## src/rtl/alu_seq_pkg.sv

```systemverilog
// Shared definitions for the nibble-serial add/subtract unit.
// Latency: n/a (declarations only).
// Backpressure: n/a.
package alu_seq_pkg;

    localparam logic [2:0] OP_ADD = 3'b000;
    localparam logic [2:0] OP_ADC = 3'b001;
    localparam logic [2:0] OP_SUB = 3'b010;
    localparam logic [2:0] OP_SBC = 3'b011;
    localparam logic [2:0] OP_INC = 3'b100;
    localparam logic [2:0] OP_DEC = 3'b101;
    localparam logic [2:0] OP_CMP = 3'b110;
    localparam logic [2:0] OP_CLC = 3'b111;

    typedef enum logic [1:0] {
        ST_IDLE = 2'd0,
        ST_LO   = 2'd1,
        ST_HI   = 2'd2,
        ST_DONE = 2'd3
    } state_t;

    localparam int FLG_C = 0;
    localparam int FLG_Z = 1;
    localparam int FLG_N = 2;
    localparam int FLG_V = 3;
    localparam int FLG_H = 4;

endpackage

```

## src/rtl/adder4.sv

```systemverilog
// 4-bit ripple adder with carry in/out, shared by both nibble phases.
// Latency: combinational.
// Backpressure: none.
module adder4 (
    input  logic [3:0] a,
    input  logic [3:0] b,
    input  logic       cin,
    output logic [3:0] sum,
    output logic       cout
);

    // Plain nibble add; the carry-out is the fifth bit of the widened sum.
    always_comb begin
        {cout, sum} = {1'b0, a} + {1'b0, b} + {4'b0000, cin};
    end

endmodule

```

## src/rtl/alu_add_sequencer.sv

```systemverilog
// 8-bit add/sub over one shared 4-bit adder: low nibble phase, then high nibble phase.
// Latency: accept edge + 2 edges to result (CLC: accept + 1); one op per 4 cycles sustained.
// Backpressure: result held in DONE until res_ready; requests ignored outside IDLE.
module alu_add_sequencer
    import alu_seq_pkg::*;
(
    input  logic       clk,
    input  logic       rst,
    input  logic       req_valid,
    output logic       req_ready,
    input  logic [2:0] op,
    input  logic [7:0] a,
    input  logic [7:0] b,
    output logic       res_valid,
    input  logic       res_ready,
    output logic [7:0] result,
    output logic [4:0] flags
);

    state_t     state_q, state_d;
    logic [2:0] op_q;
    logic [7:0] a_q;
    logic [7:0] bp_q;
    logic       cin_q;
    logic [3:0] lo_sum_q;
    logic       nib_c_q;
    logic [7:0] result_q;
    logic [4:0] flags_q;

    logic [7:0] bp_sel;
    logic       cin_sel;
    logic [3:0] add_a, add_b, add_sum;
    logic       add_cin, add_cout;
    logic [7:0] full_sum;
    logic [4:0] arith_flags;
    logic [4:0] clc_flags;

    // State register.
    always_ff @(posedge clk) begin
        if (rst) state_q <= ST_IDLE;
        else     state_q <= state_d;
    end

    // Next-state: CLC skips the high phase and completes out of LO.
    always_comb begin
        state_d = state_q;
        case (state_q)
            ST_IDLE: if (req_valid) state_d = ST_LO;
            ST_LO:   state_d = (op_q == OP_CLC) ? ST_DONE : ST_HI;
            ST_HI:   state_d = ST_DONE;
            ST_DONE: if (res_ready) state_d = ST_IDLE;
            default: state_d = ST_IDLE;
        endcase
    end

    // Effective B operand and carry-in, chosen at acceptance using the committed C flag.
    always_comb begin
        bp_sel  = b;
        cin_sel = 1'b0;
        case (op)
            OP_ADD: begin bp_sel = b;     cin_sel = 1'b0;           end
            OP_ADC: begin bp_sel = b;     cin_sel = flags_q[FLG_C]; end
            OP_SUB: begin bp_sel = ~b;    cin_sel = 1'b1;           end
            OP_SBC: begin bp_sel = ~b;    cin_sel = flags_q[FLG_C]; end
            OP_INC: begin bp_sel = 8'h00; cin_sel = 1'b1;           end
            OP_DEC: begin bp_sel = 8'hFF; cin_sel = 1'b0;           end
            OP_CMP: begin bp_sel = ~b;    cin_sel = 1'b1;           end
            default: begin bp_sel = b;    cin_sel = 1'b0;           end
        endcase
    end

    // Adder input mux: high nibble plus registered nibble carry in HI, low nibble otherwise.
    always_comb begin
        add_a   = a_q[3:0];
        add_b   = bp_q[3:0];
        add_cin = cin_q;
        if (state_q == ST_HI) begin
            add_a   = a_q[7:4];
            add_b   = bp_q[7:4];
            add_cin = nib_c_q;
        end
    end

    adder4 u_adder4 (
        .a    (add_a),
        .b    (add_b),
        .cin  (add_cin),
        .sum  (add_sum),
        .cout (add_cout)
    );

    // Flags for the arithmetic completion (HI phase) and for CLC.
    always_comb begin
        full_sum               = {add_sum, lo_sum_q};
        arith_flags            = 5'b00000;
        arith_flags[FLG_C]     = add_cout;
        arith_flags[FLG_H]     = nib_c_q;
        arith_flags[FLG_Z]     = (full_sum == 8'h00);
        arith_flags[FLG_N]     = full_sum[7];
        arith_flags[FLG_V]     = (a_q[7] == bp_q[7]) && (full_sum[7] != a_q[7]);
        clc_flags              = 5'b00000;
        clc_flags[FLG_Z]       = (a_q == 8'h00);
        clc_flags[FLG_N]       = a_q[7];
    end

    // Datapath registers: operand capture, low-nibble result, architectural result/flags.
    always_ff @(posedge clk) begin
        if (rst) begin
            op_q     <= OP_ADD;
            a_q      <= 8'h00;
            bp_q     <= 8'h00;
            cin_q    <= 1'b0;
            lo_sum_q <= 4'h0;
            nib_c_q  <= 1'b0;
            result_q <= 8'h00;
            flags_q  <= 5'b00000;
        end else begin
            case (state_q)
                ST_IDLE: begin
                    if (req_valid) begin
                        op_q  <= op;
                        a_q   <= a;
                        bp_q  <= bp_sel;
                        cin_q <= cin_sel;
                    end
                end
                ST_LO: begin
                    if (op_q == OP_CLC) begin
                        result_q <= a_q;
                        flags_q  <= clc_flags;
                    end else begin
                        lo_sum_q <= add_sum;
                        nib_c_q  <= add_cout;
                    end
                end
                ST_HI: begin
                    result_q <= (op_q == OP_CMP) ? a_q : full_sum;
                    flags_q  <= arith_flags;
                end
                default: ;
            endcase
        end
    end

    assign req_ready = (state_q == ST_IDLE);
    assign res_valid = (state_q == ST_DONE);
    assign result    = result_q;
    assign flags     = flags_q;

endmodule

```

## config.mk

```make
export PLATFORM = ihp-sg13g2
export DESIGN_NAME = alu_add_sequencer
export DESIGN_NICKNAME = d
export VERILOG_FILES = /design/src/rtl/alu_seq_pkg.sv /design/src/rtl/adder4.sv /design/src/rtl/alu_add_sequencer.sv
export SDC_FILE = /design/constraint.sdc
export NUM_CORES = 1
export LEC_CHECK = 0
export ABC_CLOCK_PERIOD_IN_PS = 1500
export BUFFER_PORTS_ARGS = -buffer_cell sg13g2_buf_2
export CORE_UTILIZATION = 55
export CTS_CLUSTER_SIZE = 7
export DETAILED_ROUTE_END_ITERATION = 16
export PLACE_DENSITY = 0.78
export SYNTH_ARGS = -nofsm -noshare
export SYNTH_HDL_FRONTEND = slang
export SYNTH_SLANG_ARGS = --single-unit
```

## constraint.sdc

```tcl
create_clock -name clk -period 1.5 [get_ports clk]
set_input_delay 0.225 -clock clk [delete_from_list [all_inputs] [get_ports clk]]
set_output_delay 0.225 -clock clk [all_outputs]
set_load 0.05 [all_outputs]
```

After elaboration in Yosys (flattened, before gate mapping) --
Index checks and enable logic that the tools add are counted.
Storage, ports and cells: register bits after elaboration 40
Operators by class: add/subtract/negate cells 2, equality and inequality tests 16, mux-type cells 14, bitwise gates (word level) 2, reductions and logical operators 12
Operators with widths (count):
- $pmux W8 S3 | 1
- $logic_not A8 Y1 | 2
- $mux W8 | 2
- $pmux W8 S2 | 1
- $eq A3 B3 Y1 const B | 5
- $pmux W5 S2 | 1
- $mux W4 | 2
- $not A8 Y8 | 1
- $pmux W2 S4 | 1
- $reduce_and A2 Y1 | 4
- $eq A3 B2 Y1 const B | 2
- $reduce_or A3 Y1 | 2
- $add A4 B4 Y5 | 1
- $add A5 B1 Y5 | 1
- $mux W5 | 1
- $eq A2 B2 Y1 const B | 2
- $mux W2 | 2
- $ne A2 B2 Y1 const B | 2
- $eq A3 B1 Y1 const B | 1
- $eq A2 B1 Y1 const B | 1
- $logic_not A2 Y1 | 1
- $mux W1 | 2
- $ne A2 B1 Y1 const B | 1
- $pmux W1 S2 | 1
- 6 further kinds | 6

Logic depth before layout (Yosys ltp) --
Gate-level depths: netlist (run 1).
depth in word-level cells 7, gate-level depth with buffers 9

By module --
Synthesis (run 1) repeated with hierarchy kept, for this count alone.
Unflattened totals: cell total of the unflattened synthesis 290, area, all modules 4526.8 um^2
By module, submodules not included:
- alu_add_sequencer | times used 1, cells an instance 269, area each 4283.7 um^2, seq. area each 1959.6 um^2
- adder4 | times used 1, cells an instance 21, area each 243.1 um^2, seq. area each 0.0 um^2

Worst setup path after synthesis (run 1) --
OpenSTA, ideal clock, no wires.
kind register -> register, start register state_q[1], end register op_q[2], setup time 126 ps, data arrival time 1279 ps, data required time 1374 ps, slack 95 ps, stages on the path, launching flop included 8, clock period less this slack 1405 ps, cells stage by stage dfrbpq_1 > buf_8 > nor2_1 > and2_1 > buf_1 > buf_1 > nand2_1 > a21oi_1
Between the ends: word-level cells in the longest chain between the ends 2
RTL lines:
- start, declared | RTL line alu_add_sequencer.sv:20 | state_t state_q, state_d;
- start signal, assigned | RTL line alu_add_sequencer.sv:41 | else state_q <= state_d;
- $logic_not A2 Y1
- net req_ready | RTL line alu_add_sequencer.sv:10 | output logic req_ready,
- $reduce_and A2 Y1 (no source line)
- end signal, assigned | RTL line alu_add_sequencer.sv:121 | op_q <= op;
- end, declared | RTL line alu_add_sequencer.sv:21 | logic [2:0] op_q;
The timed path passes the listed nets, and every way through them passes these cells. A chain may end at the register's enable or synchronous reset.

Worst setup path in the final report (run 1) --
start register state_q[0], end register flags_q[1], in the netlist flags[1]
Between the ends: word-level cells in the longest chain between the ends 6, elaborated cells on any way between the ends 12, classes of those cells 2 x add/sub; 3 x eq/ne; 4 x mux; 3 x reduce/logical
RTL lines:
- $eq A2 B2 Y1 | RTL line alu_add_sequencer.sv:77, alu_add_sequencer.sv:118
- $mux W4 | RTL line alu_add_sequencer.sv:77 | if (state_q == ST_HI) begin
- $add A4 B4 Y5 | RTL line adder4.sv:14 | {cout, sum} = {1'b0, a} + {1'b0, b} + {4'b0000, cin};
- $add A5 B1 Y5 | RTL line adder4.sv:14
- $logic_not A8 Y1 | RTL line alu_add_sequencer.sv:98 | arith_flags[FLG_Z] = (full_sum == 8'h00);
- $pmux W5 S2 | RTL line alu_add_sequencer.sv:118 | case (state_q)
- end signal, assigned | RTL line alu_add_sequencer.sv:130 | flags_q <= clc_flags;
- end signal, assigned | RTL line alu_add_sequencer.sv:138 | flags_q <= arith_flags;
- end, declared | RTL line alu_add_sequencer.sv:28 | logic [4:0] flags_q;
Several ways; a longest one is shown, not always the timed one.

==> results.txt, run 1 <==
syn_area_per_cell - 14.6 µm²
GR Overflow Total - 0
Mapped Area - 4680 µm²
pins over their fanout limit - 0
fin crit period - 1360 ps
Longest Clk Path Bufs - 2
crit path from - state_q[0]
Startpoint Class - flop
CTS buffer count - 9
via count - 2472
actual slew at the worst max-slew pin - 261 ps
Skew-Pair Late Insertion Delay - 230 ps
Critical Path End Type - flop
1st-pass router iterations - 4
first-pass GRT wire length - 14.6 mm
placer congestion estimate - 0.497
Ports - 38
# nets final - 445
crit share post-route - 90.9%
RSZ-0062 raised after global routing - no
gr usage total - 8.05%
largest net degree at the start of global routing - 9
most frequent cells in the layout - nand2_1 (44), dfrbpq_1 (40), tiehi (40)
clk slew on worst S/H paths - 40 ps
yosys warns - 1
dpl hpwl - 7.07 mm
Final Util - 65.6%
WS Path Type - reg -> reg
Final Setup Violations - 0
FF-to-FF Start - state_q[0]
Gate Count Post-Synth - 321
min-delay src - res_ready
port bufs - 37
worst vdd ir - 3.13 mV
worst path required time - 1610 ps
TNS Setup - 0 ps
H-tree depth - 3
TritonCTS clock tree - built
Final WS setup - 137 ps
placeable core area - 8320 µm²
vias in the first global route - 2494
Die Y - 127 µm
Data arrival, critical path - 1470 ps
ant diodes - 0
initial DRC count - 145
worst slack at placement - 151 ps
status - finished, final reports clean
Avg WL per Cell - 21.3 µm
Multi-input gate area - 2450 µm²
antenna violations before repair - 0
max-slew violation count - 0
total routed wirelength - 8.93 mm
P_leak - 0.200 µW
final worst clock skew - 5.07 ps
Avg Vias per Cell - 5.89
row cnt - 24
Die ar. - 16200 µm²
Area Growth Syn to Fin - 16.5%
worst hold path type - in -> reg
root buf cell - buf_4
sequential area share after synthesis - 41.8%
cell area after layout - 5460 µm²
Post-DRT Antenna Nets - 0
die width - 127 µm
post-route DRC violation count - 0
Synth Register Bits - 40
commonest non-fill, non-tap cell in the layout - nand2_1
PD cells - 460 nW/µm²
Tapcell Cnt - 0
starting density of the core - 56.3%
Top FF cell, synth - dfrbpq_1
Post-DP Area - 5300 µm²
layout cell share with drive strength beyond 1 - 14.0%
FILL cells - 448
fmax - 734 MHz
max-cap viol count - 0
Fin. Hold Viols - 0
relative slew slack - 89.6%
Yosys cell types - 32
register area - 1960 µm²
clk sinks - 40
worst-path fanout max - 7
[sequential cells by signal, summed over array words and instances, names as in the netlist]
signal,flops
result,8
nib_c_q,1
state_q,2
flags,5
a_q,8
op_q,3
bp_q,8
cin_q,1
lo_sum_q,4
[worst max-delay path: stages (launching register included)]
cell      delay, ps
dfrbpq_1        180
nand2b_2        160
buf_4           130
mux2_2          150
nand4_1         150
a21o_1          170
a221oi_1        160
a21o_1          140
[metrics by stage]
stage               total power, µW  hold slack [ps]  cells
CTS                            2520              158    417
global placement               2060              300    408
floorplan                      1950              288    360
global route                   2630              142    420
finish                         2510              172    420
detailed placement             2070              300    408
[timing repair]
action                                 in CTS  in global routing
hold buffers                                0                  0
gates resized for setup                     0                  1
endpoints found under the hold margin       0                  0
setup buffers                               0                  3
setup endpoints to repair                   0                  5
[routing by layer]
| metal | vias up | share of wire, % | track usage (%) | wire, µm |
|---|---|---|---|---|
| Metal1 | 1297 | - | - | - |
| Metal2 | 1091 | 54 | 22.1 | 4840 |
| Metal3 | 80 | 40 | 11.3 | 3570 |
| Metal4 | 4 | 5.4 | 0.0891 | 478 |
| Metal5 | - | 0.39 | 0 | 35 |
[worst paths after layout]
| check | depth (start not counted) | slack [ps] | end |
|---|---|---|---|
| setup / recovery | 7 | 140 | flags[1] |
| setup reg to reg | 7 | 140 | flags[1] |
| hold reg to reg | 2 | 310 | flags[4] |
| hold / removal | 2 | 170 | state_q[0] |
[power breakdown]
part           switching (µW)  internal [µW]  total, µW
logic                     286            182        468
clock network             227            220        447
registers                47.6           1550       1600
total                     561           1950       2510
[cells by family after synthesis]
group | share of synthesized area (%)
other cells | 0.155
mux | 5.31
simple gates | 25.5
flops | 41.8
xor+xnor | 5.27
compound gates | 16.2
buf+inv | 5.73
[layout make-up]
type | count | share of cell area (%)
multi-input combinational | 252 | 44.8
sequential | 40 | 35.9
timing repair buffer | 68 | 10.4
tie | 40 | 5.32
clock buffer | 9 | 2.39
inverter | 11 | 1.10
[Yosys cell counts, drive strengths merged, types with 6 or more instances]
cell type | n | area (µm²)
xnor2 | 12 | 174
nand3 | 12 | 109
inv | 11 | 59.9
nor3 | 23 | 209
nand2 | 44 | 319
o21ai | 30 | 272
a21oi | 38 | 345
nor2 | 36 | 261
buf | 17 | 209
and2 | 6 | 56.2
mux2 | 13 | 249
dfrbpq | 40 | 1960
Power figures use the tool's default switching activity.
==> inputs of run 2 (changes only) <==
CORE_UTILIZATION = 50   (was 55)
PLACE_DENSITY = 0.72   (was 0.78)
==> results.txt, run 2 (same netlist as run 1, synthesis figures left out) <==
pins over their fanout limit - 0 (unchanged)
total routed wirelength - 8.60 mm (-3.6%)
relative slew slack - 83.9% (-5.7 points)
critical path cell sequence - buf_1, nor2b_2, buf_1, o21ai_1, buf_1, inv_1, mux2_1, nor2_1, nor3_1
1st-pass router iterations - 4 (unchanged)
# nets final - 442 (-0.67%)
Avg Vias per Cell - 5.62 (-4.6%)
worst slack at placement - 154 ps (+2.78 ps)
register area - 1960 µm² (unchanged)
antenna violations before repair - 0 (unchanged)
Crit path max-delay family - buffers and inverters
Fin. Hold Viols - 0 (unchanged)
Final WS setup - 128 ps (-8.62 ps)
Metal4 Use GR - 0% (-0.089 points)
final worst clock skew - 6.83 ps (+1.76 ps)
H-tree depth - 3 (unchanged)
GR peak layer - Metal2
via count - 2342 (-5.3%)
hold_buf cts - 0 (unchanged)
vias in the first global route - 2405 (-3.6%)
starting density of the core - 51.4% (-4.9 points)
status - finished, final reports clean
port bufs - 37 (unchanged)
die width - 132 µm (+3.5%)
Area Growth Syn to Fin - 16.1%
PD cells - 461 nW/µm² (+0.23%)
layout cell share with drive strength beyond 1 - 14.1% (+0.10 points)
ant diodes - 0 (unchanged)
row cnt - 25 (+4.2%)
Multi-input gate area - 2450 µm² (+0.30%)
Final Util - 59.6% (-6.0 points)
gr usage total - 7.11% (-0.94 points)
final hold slack - 162 ps (-9.69 ps)
Avg WL per Cell - 20.6 µm (-2.9%)
commonest non-fill, non-tap cell in the layout - nand2_1
Buf/Inv on CP - 4 (+3)
max-slew violation count - 0 (unchanged)
most frequent cells in the layout - nand2_1 (44), dfrbpq_1 (40), tiehi (40)
Ports - 38 (unchanged)
Tapcell Cnt - 0 (unchanged)
Slowest Stage Delay on Critical Path - 190 ps (about the same)
clk sinks - 40 (unchanged)
RSZ-0062 raised after global routing - no
Die Y - 132 µm (+3.5%)
root buf cell - buf_4
P_leak - 0.251 µW (+25%)
CP max-delay cell - mux2_1
worst vdd ir - 4.26 mV (+36%)
placer congestion estimate - 0.492 (-1.0%)
dpl hpwl - 6.86 mm (-3.1%)
Longest Clk Path Bufs - 2 (unchanged)
WS Path Type - reg -> reg
Critical Path End Type - flop
Placed Cells - 406 (-0.49%)
Post-DRT Antenna Nets - 0 (unchanged)
placeable core area - 9120 µm² (+9.6%)
FILL cells - 519 (+16%)
first-pass GRT wire length - 14.1 mm (-3.1%)
Metal3 usage in global routing - 10.7% (-0.62 points)
cell mode on critical path - buf_1
Startpoint Class - flop
largest net degree at the start of global routing - 9 (unchanged)
crit share post-route - 91.5% (+0.57 points)
GR Overflow Total - 0 (unchanged)
Final Setup Violations - 0 (unchanged)
fmax - 729 MHz (-0.63%)
Data arrival, critical path - 1480 ps (about the same)
Die ar. - 17400 µm² (+7.2%)
worst hold path type - in -> reg
max-cap viol count - 0 (unchanged)
initial DRC count - 146 (+0.69%)
GR Util Metal2 - 18.7% (-3.4 points)
Skew-Pair Late Insertion Delay - 230 ps (about the same)
clk slew on worst S/H paths - 50 ps (about the same)
CTS buffer count - 9 (unchanged)
post-route DRC violation count - 0 (unchanged)
worst-path fanout max - 8 (+1)
worst path required time - 1610 ps (about the same)
fin crit period - 1370 ps (+8.62 ps)
Finished Layout Cells - 417 (-0.71%)
TritonCTS clock tree - built
actual slew at the worst max-slew pin - 403 ps (+143 ps)
TNS Setup - 0 ps (unchanged)
## run 2: cell types whose count changed in the layout (fill, tap and decap cells not counted), sizes merged
cell,previous run,this run
buf,77,74
## run 2: cell type report
class	count	share of cell area, %
sequential	40	36.0
timing repair buffer	65	9.95
tie	40	5.34
inverter	11	1.10
clock buffer	9	2.40
multi-input combinational	252	45.2
## run 2: what timing repair did
action | CTS | global route
resized for setup | 0 | 1
setup buffers | 0 | 2
setup endpoints to repair | 0 | 2
## run 2: final timing paths
path                                 start    endpoint  slack [ps]  cells past startpoint
worst max-delay path            state_q[0]   result[4]         130                      9
worst min-delay path             res_ready  state_q[0]         160                      2
worst max register to register  state_q[0]   result[4]         130                      9
worst min register to register    flags[4]    flags[4]         310                      2
## run 2: report_power, final
part / internal, µW / total [µW] / switching (µW)
Sequential: 1550 / 1600 / 49.6
Combinational: 180 / 458 / 278
Clock: 220 / 451 / 231
Total: 1950 / 2510 / 559
## run 2: through the flow
step	power [µW]	cell area, µm²
final	2510	5440
after global routing	2620	5440
after CTS	2520	5410
after detailed placement	2070	5280
after global placement	2060	5280
after floorplan	1950	4970
## run 2: layer usage
layer	vias to the layer above	wire (µm)
Metal3	45	3620
Metal1	1297	-
Metal5	-	0
Metal2	1000	4800
Metal4	0	185
==> inputs of run 3 (changes only) <==
CORE_ASPECT_RATIO = 1.25   (was unset)
GPL_TIMING_DRIVEN = 0   (was unset)
SYNTH_HIERARCHICAL = 1   (was unset)
==> results.txt, run 3 <==
Worst Hold End - a_q[4]
initial DRC count - 207 (+42%)
1st-pass router iterations - 4 (unchanged)
syn_area_per_cell - 15.6 µm² (+7.0%)
# nets final - 440 (-0.45%)
vias in the first global route - 2273 (-5.5%)
port bufs - 35 (-5.4%)
placer congestion estimate - 0.492 (about the same)
final worst clock skew - 7.33 ps (+0.495 ps)
Comb pwr share - 21.0% (+2.7 points)
failing checks - setup timing
antenna violations before repair - 0 (unchanged)
final hold slack - 142 ps (-20.7 ps)
P_leak - 0.213 µW (-15%)
placeable core area - 8620 µm² (-5.4%)
GR Overflow Total - 0 (unchanged)
hold_buf cts - 0 (unchanged)
xor and xnor area share after synthesis - 5.13% (-0.14 points)
Die Y - 141 µm (+7.3%)
Ports - 38 (unchanged)
worst-path fanout max - 6 (-2)
largest net degree at the start of global routing - 9 (unchanged)
critical path cell sequence - buf_8, nor2b_2, buf_8, buf_16, nand2_2, o21ai_1, buf_2, nor2_2, nor3_2, o21ai_1, xnor2_1, nor4_2, nand3_1, a221oi_1
sequential area share after synthesis - 43.3% (+1.4 points)
TritonCTS clock tree - built
largest family of logic cells by synthesized area - simple AND/OR/NAND/NOR gates
status - finished with violations
Avg Vias per Cell - 5.62 (about the same)
hold path cells - 2 (unchanged)
Final Setup Violations - 11 (+11)
Final WS setup - -412 ps (-540 ps)
R2R depth - 14 (+5)
pins over their fanout limit - 0 (unchanged)
min-delay src - rst
Post-DRT Antenna Nets - 0 (unchanged)
register share of total power - 61.5% (-2.2 points)
crit path from - state_q[0]
Longest Clk Path Bufs - 2 (unchanged)
Skew-Pair Late Insertion Delay - 220 ps (about the same)
die width - 120 µm (-8.9%)
RR Endpoint - flags[1]
WS Path Type - reg -> reg
H-tree depth - 3 (unchanged)
starting density of the core - 52.5% (+1.1 points)
Yosys cell types - 34 (+6.3%)
Area Growth Syn to Fin - 24.5%
Avg WL per Cell - 22.4 µm (+8.6%)
yosys warns - 4 (+3)
post-route DRC violation count - 0 (unchanged)
post-synthesis compound-gate area fraction - 15.6% (-0.53 points)
relative slew slack - 90.1% (+6.2 points)
RSZ-0062 raised after global routing - yes
worst hold path type - in -> reg
clk slew on worst S/H paths - 50 ps (about the same)
first-pass GRT wire length - 14.3 mm (+0.91%)
area share of the largest cell type after synthesis - 43.3% (+1.4 points)
Synth Register Bits - 40 (unchanged)
dpl hpwl - 7.07 mm (+3.1%)
Critical Path End Type - flop
actual slew at the worst max-slew pin - 247 ps (-156 ps)
Gate Count Post-Synth - 290 (-9.7%)
root buf cell - buf_4
Crit path max-delay family - simple AND/OR/NAND/NOR gates
row cnt - 27 (+8.0%)
FF-to-FF Start - state_q[0]
worst reg2reg setup slack - -410 ps (-540 ps)
multiplexer area fraction after synthesis - 5.21% (-0.098 points)
Startpoint Class - flop
CP max-delay cell - nor4_2
Sw Ratio - 22.3% (about the same)
CTS buffer count - 9 (unchanged)
TNS Setup - -2450 ps (-2450 ps)
crit share post-route - 127% (+36 points)
most frequent cells in the layout - buf_1 (42), buf_2 (42), tiehi (40)
gr usage total - 7.60% (+0.49 points)
Top FF cell, synth - dfrbpq_1
top cells by count, synth - dfrbpq_1 (40), nand2_1 (32), nor2_1 (31), a21oi_1 (29), inv_1 (28)
post-synth top area cell - dfrbpq_1
clock share of power - 17.6% (-0.4 points)
via count - 2332 (-0.43%)
Die ar. - 17000 µm² (-2.2%)
top-count cell post-synth - dfrbpq_1
Power Internal - 2000 µW (+2.7%)
Fin. Hold Viols - 0 (unchanged)
PD cells - 457 nW/µm² (-0.92%)
fin crit period - 1910 ps (+540 ps)
Buf/Inv on CP - 4 (unchanged)
max-slew violation count - 0 (unchanged)
clk sinks - 40 (unchanged)
Mapped Area - 4530 µm² (-3.3%)
fmax - 523 MHz (-28%)
worst path required time - 1580 ps (-30 ps)
Simple-Gate Fraction of Synth Area - 21.4% (-4.1 points)
max-cap viol count - 0 (unchanged)
total routed wirelength - 9.30 mm (+8.1%)
ant diodes - 0 (unchanged)
worst vdd ir - 4.70 mV (+10%)
NetSw - 575 µW (+2.8%)
Tapcell Cnt - 0 (unchanged)
Slowest Stage Delay on Critical Path - 230 ps (+40 ps)
layout cell share with drive strength beyond 1 - 21.7% (+7.5 points)
main area contributors after synthesis - dfrbpq_1 (43%), a21oi_1 (5.8%), mux2_1 (5.2%)
Data arrival, critical path - 1990 ps (+510 ps)
[run 3: changes by cell type after synthesis, sizes merged, moves of 3 or more]
| cell | before | now |
|---|---|---|
| nor3 | 23 | 3 |
| xor2 | 5 | 2 |
| o21ai | 30 | 25 |
| nor4 | 4 | 10 |
| a221oi | 4 | 10 |
| a21oi | 38 | 31 |
| and3 | 4 | 0 |
| nand2 | 44 | 33 |
| a21o | 3 | 0 |
| nand3 | 12 | 4 |
| inv | 11 | 29 |
[run 3: cell type report]
cell class              count  area, µm²
fillers                   456       2980
multi-input cells         202       2180
flip-flops and latches     40       1960
repair buffers             79        704
tie cells                  40        290
plain buffers              16        209
inverters                  29        160
clock buffers               9        131
[run 3: how the worst max path moves through the flow]
stage,end,slack [ps],cells past startpoint
after detailed placement,flags[1],-890,14
final,flags[1],-410,14
after floorplan,flags[1],-120,12
after global routing,flags[1],-500,14
after CTS,flags[1],-360,14
after global placement,flags[1],-490,12
[run 3: what timing repair did]
action | CTS | global route
gates resized for setup | 17 | 5
pin swaps | 13 | 11
setup endpoints to repair | 13 | 11
setup buffers | 25 | 15
[run 3: logic make-up after synthesis]
group	after synthesis
simple gates	103
compound gates	70
buf+inv	47
flops	40
xor+xnor	16
mux	13
other cells	1
[run 3: power by group through the flow]
stage | clock network, µW | logic, µW | registers [µW]
finish | 452 | 540 | 1580
global route | 503 | 582 | 1590
CTS | 463 | 525 | 1580
detailed placement | 0 | 477 | 1600
global placement | 0 | 451 | 1600
floorplan | 0 | 312 | 1630
[run 3: per-layer routing]
metal,up-vias,GRT usage (%),share of wire (%),wire length [µm]
Metal1,1230,-,-,-
Metal2,1026,21.7,58,5350
Metal3,76,9.85,38,3510
Metal4,0,0.193,4.8,445
Metal5,-,0,0,0
[run 3: through the flow]
stage | power (µW) | utilization, % | cells | setup WS, ps | instance area [µm²]
floorplan | 1940 | - | 329 | -120 | 4810
global placement | 2050 | 59.5 | 364 | -488 | 5130
detailed placement | 2080 | 60.8 | 379 | -891 | 5240
CTS | 2570 | 65.0 | 410 | -359 | 5600
global route | 2680 | 65.4 | 415 | -500 | 5640
finish | 2580 | 65.4 | 415 | -412 | 5640
